--- config.mk ---
export PLATFORM = ihp-sg13g2
export DESIGN_NAME = usb_tx
export DESIGN_NICKNAME = d
export VERILOG_FILES = /design/src/rtl/usb_pkg.sv /design/src/rtl/usb_tx_fifo.sv /design/src/rtl/usb_tx.sv
export SDC_FILE = /design/constraint.sdc
export NUM_CORES = 1
export LEC_CHECK = 0
export BUFFER_PORTS_ARGS = -buffer_cell sg13g2_buf_2
export CORE_MARGIN = 24
export CORE_UTILIZATION = 65
export CTS_BUF_LIST = sg13g2_buf_4 sg13g2_buf_8
export DETAILED_ROUTE_END_ITERATION = 8
export PLACE_DENSITY = 0.9
export SYNTH_ARGS = -nofsm -noshare
export SYNTH_HDL_FRONTEND = slang
export SYNTH_SLANG_ARGS = --single-unit
--- constraint.sdc ---
create_clock -name clk -period 2.95 [get_ports clk]
set_clock_uncertainty 0.15 [all_clocks]
set_input_delay 0.1475 -clock clk [delete_from_list [all_inputs] [get_ports clk]]
set_output_delay 0.1475 -clock clk [all_outputs]
set_load 0.02 [all_outputs]
--- src/rtl/usb_pkg.sv ---
// Shared USB FT245 interface types and default timing.
// Used by the host-write transmitter and the command receiver.
package usb_pkg;

  localparam int BYTE_W = 8;

  localparam int DEF_DEPTH     = 8;
  localparam int DEF_T_SETUP   = 2;
  localparam int DEF_T_WR_HIGH = 3;
  localparam int DEF_T_RECOVER = 3;
  localparam int DEF_SI_CYCLES = 3;

  typedef enum logic [2:0] {
    IDLE,
    REQ,
    SETUP,
    STROBE,
    HOLD,
    RECOVER,
    SI_PULSE
  } tx_state_t;

  function automatic int max2(int a, int b);
    return (a > b) ? a : b;
  endfunction

endpackage

--- src/rtl/usb_tx_fifo.sv ---
// Circular byte FIFO for the FT245 transmitter.
// Head is shown ahead; pop only advances the read pointer.
module usb_tx_fifo
  import usb_pkg::*;
#(
  parameter int DEPTH = DEF_DEPTH,
  parameter int W     = BYTE_W
) (
  input  logic         clk,
  input  logic         rst,
  input  logic         push,
  input  logic [W-1:0] wdata,
  input  logic         pop,
  output logic [W-1:0] head,
  output logic         full,
  output logic         empty
);

  localparam int AW = $clog2(DEPTH);

  logic [W-1:0] mem [DEPTH];
  logic [AW:0]  wptr;
  logic [AW:0]  rptr;
  logic         do_push;
  logic         do_pop;

  assign do_push = push & ~full;
  assign do_pop  = pop & ~empty;

  // Extra pointer bit tells full from empty when indices match.
  assign empty = (wptr == rptr);
  assign full  = (wptr[AW] != rptr[AW]) &&
                 (wptr[AW-1:0] == rptr[AW-1:0]);

  assign head = mem[rptr[AW-1:0]];

  always_ff @(posedge clk or posedge rst) begin
    if (rst) begin
      wptr <= '0;
      rptr <= '0;
    end else begin
      if (do_push) wptr <= wptr + 1'b1;
      if (do_pop)  rptr <= rptr + 1'b1;
    end
  end

  always_ff @(posedge clk) begin
    if (do_push) mem[wptr[AW-1:0]] <= wdata;
  end

endmodule

--- src/rtl/usb_tx.sv ---
// FT245 host-write transmitter: FIFO, bus arbitration,
// WR strobe timing and send-immediate (SI) pulse.
module usb_tx
  import usb_pkg::*;
#(
  parameter int DEPTH     = DEF_DEPTH,
  parameter int T_SETUP   = DEF_T_SETUP,
  parameter int T_WR_HIGH = DEF_T_WR_HIGH,
  parameter int T_RECOVER = DEF_T_RECOVER,
  parameter int SI_CYCLES = DEF_SI_CYCLES
) (
  input  logic              clk,
  input  logic              rst,
  input  logic [BYTE_W-1:0] in_data,
  input  logic              in_valid,
  output logic              in_ready,
  input  logic              flush,
  input  logic              txe,
  output logic              bus_req,
  input  logic              bus_gnt,
  output logic              wr,
  output logic [BYTE_W-1:0] d_out,
  output logic              d_oe,
  output logic              SI
);

  localparam int CMAX = max2(max2(T_SETUP, T_WR_HIGH),
                             max2(T_RECOVER, SI_CYCLES));
  localparam int CW = $clog2(CMAX + 1);

  tx_state_t         state;
  tx_state_t         state_next;
  logic [CW-1:0]     cnt;
  logic              cnt_done;
  logic              txe_m;
  logic              txe_s;
  logic              avail;
  logic              pending;
  logic              fifo_full;
  logic              fifo_empty;
  logic              pop;
  logic [BYTE_W-1:0] head;

  assign in_ready = ~fifo_full;
  assign pop      = (state == HOLD);

  usb_tx_fifo #(
    .DEPTH (DEPTH),
    .W     (BYTE_W)
  ) u_fifo (
    .clk   (clk),
    .rst   (rst),
    .push  (in_valid),
    .wdata (in_data),
    .pop   (pop),
    .head  (head),
    .full  (fifo_full),
    .empty (fifo_empty)
  );

  // TXE# resets to "not ready" until the chip is actually seen.
  always_ff @(posedge clk or posedge rst) begin
    if (rst) begin
      txe_m <= 1'b1;
      txe_s <= 1'b1;
    end else begin
      txe_m <= txe;
      txe_s <= txe_m;
    end
  end

  // Registered occupancy gives the push-to-request latency.
  always_ff @(posedge clk or posedge rst) begin
    if (rst) begin
      avail   <= 1'b0;
      pending <= 1'b0;
    end else begin
      avail   <= ~fifo_empty;
      pending <= flush |
                 (pending & ~(state == SI_PULSE && cnt_done));
    end
  end

  always_comb begin
    cnt_done = 1'b0;
    case (state)
      SETUP:    cnt_done = (cnt == CW'(T_SETUP - 1));
      STROBE:   cnt_done = (cnt == CW'(T_WR_HIGH - 1));
      RECOVER:  cnt_done = (cnt == CW'(T_RECOVER - 1));
      SI_PULSE: cnt_done = (cnt == CW'(SI_CYCLES - 1));
      default:  cnt_done = 1'b0;
    endcase
  end

  always_comb begin
    state_next = state;
    unique case (state)
      IDLE: begin
        if (avail && !txe_s)
          state_next = REQ;
        else if (pending && fifo_empty && !avail)
          state_next = SI_PULSE;
      end
      REQ: begin
        if (txe_s)        state_next = IDLE;
        else if (bus_gnt) state_next = SETUP;
      end
      SETUP:    if (cnt_done) state_next = STROBE;
      STROBE:   if (cnt_done) state_next = HOLD;
      HOLD:     state_next = RECOVER;
      RECOVER:  if (cnt_done) state_next = IDLE;
      SI_PULSE: if (cnt_done) state_next = IDLE;
      default:  state_next = IDLE;
    endcase
  end

  always_ff @(posedge clk or posedge rst) begin
    if (rst) begin
      state <= IDLE;
      cnt   <= '0;
    end else begin
      state <= state_next;
      cnt   <= (state_next != state) ? '0 : cnt + 1'b1;
    end
  end

  // Pin outputs are registered from the next state to stay glitch-free.
  always_ff @(posedge clk or posedge rst) begin
    if (rst) begin
      bus_req <= 1'b0;
      d_oe    <= 1'b0;
      wr      <= 1'b0;
      d_out   <= '0;
      SI      <= 1'b1;
    end else begin
      bus_req <= state_next inside {REQ, SETUP, STROBE, HOLD, RECOVER};
      d_oe    <= state_next inside {SETUP, STROBE, HOLD};
      wr      <= (state_next == STROBE);
      d_out   <= (state_next inside {SETUP, STROBE, HOLD}) ? head : '0;
      SI      <= (state_next != SI_PULSE);
    end
  end

endmodule

==> impl_metrics.toml, run 1 <==
[cells_and_area]
syn_to_final_growth_pct = 16.0
fillers = 427
fin_cells = 431
utilization_pct = 77.7
layout_commonest_cell = "dfrbpq_1"
antenna_cells = 0
final_cell_mix = "93 x dfrbpq_1, 64 x mux2_1, 64 x tiehi"
layout.nets = 444
final_area_sq_mm = 0.00896
drive_gt1_share_pct = 11.4

[clocking]
h-tree-depth = 4
cts_resized = 0
clock-sinks = 93
clkLatencyLatePin_ns = 0.34
cts_hold_buf = 13
cts_buffer_depth = 2
root_buffer = "buf_4"
postCtsSetupBuffers = 0
cts_tree = "done"
path_clk_slew_ns = 0.03
cts_made_buffers = 17

[timing]
rsz0062_at_grt = "no"
hold_viol = 0
fin_crit_sh_pct = 63.9
hold_ws_ns = 0.0490
drv_fanout = 1
finalWorstSetupSlack_ns = 1.07
setup_tns_ns = 0
relSlewSlack_pct = 78.5
tightest_slew_ns = 0.540
setup_viol = 0
min_period_ns = 1.88
fmax_ghz = 0.531
maxSlewViolCount = 0

[placed_design]
gp_congestion = 0.469
io_buffers = 26
dp.cells = 398
pre_cts_ws_ns = 1.10
dpl_cell_area_sq_mm = 0.00834
hpwlAfterDp_um = 8580

[worst_setup_path]
r2r-end = "u_fifo.mem[5][7]"
crit_path_top_delay_cell = "nand3_1"
r2r_slack_ns = 1.07
cp-startpoint = "u_fifo.rptr[0]"
r2r_start = "u_fifo.rptr[0]"
path_cells = "xor2_1 > or4_1 > and2_1 > nand3_1 > mux2_1"
critical_path_arrival_ns = 1.95
r2r_cells = 5
critical_path_class = "reg -> reg"
crit_fanout = 8
cp-end-kind = "flip-flop"
crit_required_ns = 3.02
crit_end = "u_fifo.mem[5][7]"
critPathLaunchType = "flip-flop"
slowest_delay_ns = 0.48

[synthesis]
yosysSeqAreaShare_pct = 59.0
postSynthCellCount = 309
synth_cell_type_count = 34
yosys_most_used_dff = "dfrbpq_1"
syn_area_per_cell_sq_um = 25.0
synth_area_sq_mm = 0.00772
synth_warnings = 1
ys_seq_elements = 93

[outcome]
status = "finished with violations"
violations = "fanout limit"

[floorplanning]
core_sq_mm = 0.0115
die_w_um = 157
num_rows = 28
die_y_um = 157
nWellTaps = 0
die_area_sq_mm = 0.0246
start_util_pct = 66.9
num_io_pins = 27

[global_routing]
antenna_found_initial = 0
grt_pass1_vias = 2806
use_metal2_pct = 18.5
grt_overflow = 0
gr-max-usage-layer = "Metal2"
grt_first_pass_wirelength_um = 19000
metal4_usage_pct = 0.150
use_metal3_pct = 10.5
grt_max_degree = 17
grtUsageTotal_pct = 7.04

[pwr]
p_total_mw = 4.67
power_leakage_nw = 229
ir_drop_uv = 3210
power.density_mw_per_mm2 = 521

[route]
drt_drc_violations_left = 0
ant_nets = 0
dr.pass1.iters = 4
vias = 2632
avgViaCountPerCell = 6.11
wl_per_cell_um = 27.6
drt-initial-drc-count = 230
finalWirelength_um = 11900

[flow_run]
cap_violations = 0

[worst_hold_path]
hold_class = "reg -> reg"
hold_depth = 0
[layer usage]
| layer | up-vias | wire length [um] |
|---|---|---|
| Metal2 | 1182 | 6320 |
| Metal3 | 73 | 5170 |
| Metal1 | 1377 | - |
| Metal4 | 0 | 413 |
| Metal5 | - | 0 |
[worst max-delay path, delay by kind of cell (launching register included)]
kind | cells | cell delay [ns]
flip-flops | 1 | 0.31
XOR/XNOR | 1 | 0.21
AND/OR/NAND/NOR | 3 | 0.86
multiplexers | 1 | 0.24
[sequential cells by signal, summed over array words and instances (netlist names)]
name and flops:
SI 1, avail 1, bus_req 1, cnt 2
d_oe 1, d_out 8, pending 1, state 3
txe_m 1, txe_s 1, u_fifo.mem 64, u_fifo.rptr 4
u_fifo.wptr 4, wr 1
[cell usage after synthesis (2+ instances only)]
cell type	n	area (sq um)
nor2_1	5	36.3
nand2_1	18	131
nand4_1	2	21.8
nor4_1	3	32.7
o21ai_1	6	54.4
dfrbpq_1	93	4560
nand2b_1	9	81.6
nor3_1	3	27.2
nand3_1	5	45.4
inv_1	12	65.3
a21oi_1	6	54.4
mux2_1	64	1160
and2_1	5	45.4
mux4_1	16	610
or3_1	3	38.1
buf_1	7	50.8
buf_4	2	29.0
a21o_1	2	25.4
xnor2_1	8	116
xor2_1	5	72.6
nor2b_1	7	63.5
a221oi_1	10	145
buf_2	4	36.3
nor2_2	2	21.8
or2_1	2	18.1
nand3b_1	2	25.4
[how the worst min path moves through the flow]
stage	from	to	slack, ns
finish	txe_m	txe_s	0.05
global route	txe_m	txe_s	0.04
CTS	txe_m	txe_s	0.04
detailed placement	txe_m	txe_s	0.04
global placement	txe_m	txe_s	0.03
floorplan	txe_m	txe_s	0.03
[report_power, final]
group,switching [mW],internal (mW)
sequential,0.242,2.45
combinational,0.524,0.744
clock,0.296,0.412
[cell type report]
type / count / area, sq um / area share (%)
clock inverter: 3 / 16.3 / 0.182
tie: 64 / 464 / 5.19
timing repair buffer: 54 / 557 / 6.22
multi-input combinational: 188 / 2900 / 32.4
clock buffer: 17 / 392 / 4.38
inverter: 12 / 65.3 / 0.729
sequential: 93 / 4560 / 50.9
[cells by family (layout without fill, tap and decap cells)]
group,Yosys count,after routing,share of synthesized area [%]
other cells,1,64,0.0940
mux,80,80,22.9
flops,93,93,59.0
xor+xnor,13,13,2.44
simple gates,71,71,8.63
compound gates,24,24,3.62
buf+inv,27,86,3.24
(Power assumes the default switching activity.)
==> run 2: changes to the inputs <==
- CORE_UTILIZATION: 65 -> 55
- PLACE_DENSITY: 0.9 -> 0.81
- clock period: 2.95 -> 1.55 ns (I/O delays scaled with it)
==> run 2 against run 1 <==
Net effect: the flow still finishes with violations (fanout limit); count of clock-buffer cells in the layout unchanged; first-iteration DRC count down 52%; critical path depth up 1; non-clock buffer count up 20; clock power up 92%; maximum frequency up 28%; sequential share of layout area down 1.2 points; die area up 12%; register-to-register slack worse by 0.99 ns; combinational power up 110%; core utilization down 9.1 points; largest power group unchanged.
==> impl_metrics.toml, run 2 (same netlist as run 1, synthesis figures left out) <==
[clocking]
path_clk_slew_ns = 0.03
root_buffer = "buf_4"
cts_made_buffers = 17
cts_buffer_depth = 2
h-tree-depth = 4
cts_tree = "done"
clock-sinks = 93
clkLatencyLatePin_ns = 0.33

[floorplanning]
die_y_um = 166
core_sq_mm = 0.0134
num_io_pins = 27
start_util_pct = 57.6
die_area_sq_mm = 0.0277
nWellTaps = 0
die_w_um = 166
num_rows = 30

[pwr]
ir_drop_uv = 6850
power.density_mw_per_mm2 = 987
combPwrFrac_pct = 29.0
switchingPower_mw = 2.10
pwr-share-clk_pct = 15.0
intPower_mw = 6.95
swShare_pct = 23.2
power_leakage_nw = 329
power_frac_seq_pct = 56.0

[outcome]
violations = "fanout limit"
status = "finished with violations"

[worst_setup_path]
r2r_cells = 6
crit_path_top_delay_cell = "dfrbpq_1"
slowest_delay_ns = 0.25
path_common_cell = "a221oi_1"
critical_path_arrival_ns = 1.50
critical_path_class = "reg -> reg"
cp-end-kind = "flip-flop"
crit_required_ns = 1.58
critPathLaunchType = "flip-flop"
path_buf_inv = 1
r2r-end = "d_out[6]"
r2r_start = "state[0]"
crit_family = "simple AND/OR/NAND/NOR gates"
path_cells = "nand2b_1 > nor4_1 > a221oi_1 > or3_1 > buf_8 > a221oi_1"
crit_fanout = 8
r2r_slack_ns = 0.08

[placed_design]
hpwlAfterDp_um = 9350
io_buffers = 26
pre_cts_ws_ns = 0.0108
dp.cells = 413
gp_congestion = 0.498

[cells_and_area]
layout_commonest_cell = "dfrbpq_1"
fin_cells = 451
syn_to_final_growth_pct = 18.9
final_cell_mix = "92 x dfrbpq_1, 64 x mux2_1, 64 x tiehi"
antenna_cells = 0
layout.nets = 464
drive_gt1_share_pct = 13.7
utilization_pct = 68.5
largest_reg_flops = 64
fillers = 586

[global_routing]
grt_overflow = 0
grtUsageTotal_pct = 6.45
antenna_found_initial = 0
grt_pass1_vias = 2841
grt_first_pass_wirelength_um = 20000
grt_max_degree = 17

[route]
ant_nets = 0
dr.pass1.iters = 4
avgViaCountPerCell = 6.02
wl_per_cell_um = 28.4
vias = 2713
drt-initial-drc-count = 110
finalWirelength_um = 12800
drt_drc_violations_left = 0

[timing]
hold_ws_ns = 0.0429
relSlewSlack_pct = 88.5
tightest_slew_ns = 0.289
finalWorstSetupSlack_ns = 0.0759
setup_tns_ns = 0
fin_crit_sh_pct = 95.1
drv_fanout = 1
maxSlewViolCount = 0
setup_viol = 0
hold_viol = 0
fmax_ghz = 0.678
rsz0062_at_grt = "yes"
min_period_ns = 1.47

[flow_run]
cap_violations = 0

[worst_hold_path]
hold_depth = 0
holdCritStartpoint = "txe_m"
hold_class = "reg -> reg"
min_to = "txe_s"
[run 2: cell types whose count changed in the layout (fill, tap and decap cells not counted), sizes merged]
cell  previous run  this run
buf             58        78
[run 2: per-stage QoR]
| step | total power [mW] | cell area, sq um |
|---|---|---|
| floorplan | 7.04 | 8180 |
| global placement | 7.55 | 8500 |
| detailed placement | 7.66 | 8500 |
| CTS | 9.06 | 9120 |
| global route | 9.48 | 9180 |
| finish | 9.05 | 9180 |
[run 2: layout make-up]
class                           count  area (sq um)  share of cell area, %
Tie cell                           64           464                   5.06
Clock inverter                      3          16.3                  0.178
Multi-Input combinational cell    188          2920                   31.8
Clock buffer                       17           392                   4.27
Sequential cell                    93          4560                   49.7
Inverter                           12          65.3                  0.712
Timing Repair Buffer               74           762                   8.31
[run 2: timing repair]
action / in CTS / in global routing
setup buffers: 0 / 5
resized for setup: 0 / 7
hold buffers: 13 / 0
endpoints found under the setup margin: 0 / 31
hold endpoints to repair: 75 / 0
[run 2: worst reg2reg max path: stages, from the launching register on]
cell      delay, ns
dfrbpq_1       0.25
nand2b_1       0.12
nor4_1         0.20
a221oi_1       0.11
or3_1          0.22
buf_8          0.11
a221oi_1       0.16
[run 2: worst max-delay path by stage]
stage                        start          endpoint  slack, ns  cells past startpoint
floorplan           u_fifo.rptr[0]  u_fifo.mem[5][0]       0.04                      8
global route              state[0]          d_out[6]      -0.02                      6
detailed placement          cnt[1]          d_out[6]       0.01                      5
CTS                         cnt[1]          d_out[6]       0.02                      5
finish                    state[0]          d_out[6]       0.08                      6
global placement            cnt[1]          d_out[5]       0.07                      5
[run 2: per-layer routing]
metal / wire length, um / part of all wire [%] / track usage (%)
Metal3: 5430 / 42 / 9.36
Metal2: 7040 / 55 / 17.3
Metal5: 6 / 0.047 / 0
Metal4: 320 / 2.5 / 0
[run 2: power by group through the flow]
stage | logic, mW | registers, mW | clock network (mW)
final | 2.63 | 5.07 | 1.36
after floorplan | 2.07 | 4.97 | 0
after global placement | 2.49 | 5.05 | 0
after CTS | 2.61 | 5.07 | 1.38
after global routing | 2.86 | 5.16 | 1.46
after detailed placement | 2.55 | 5.10 | 0
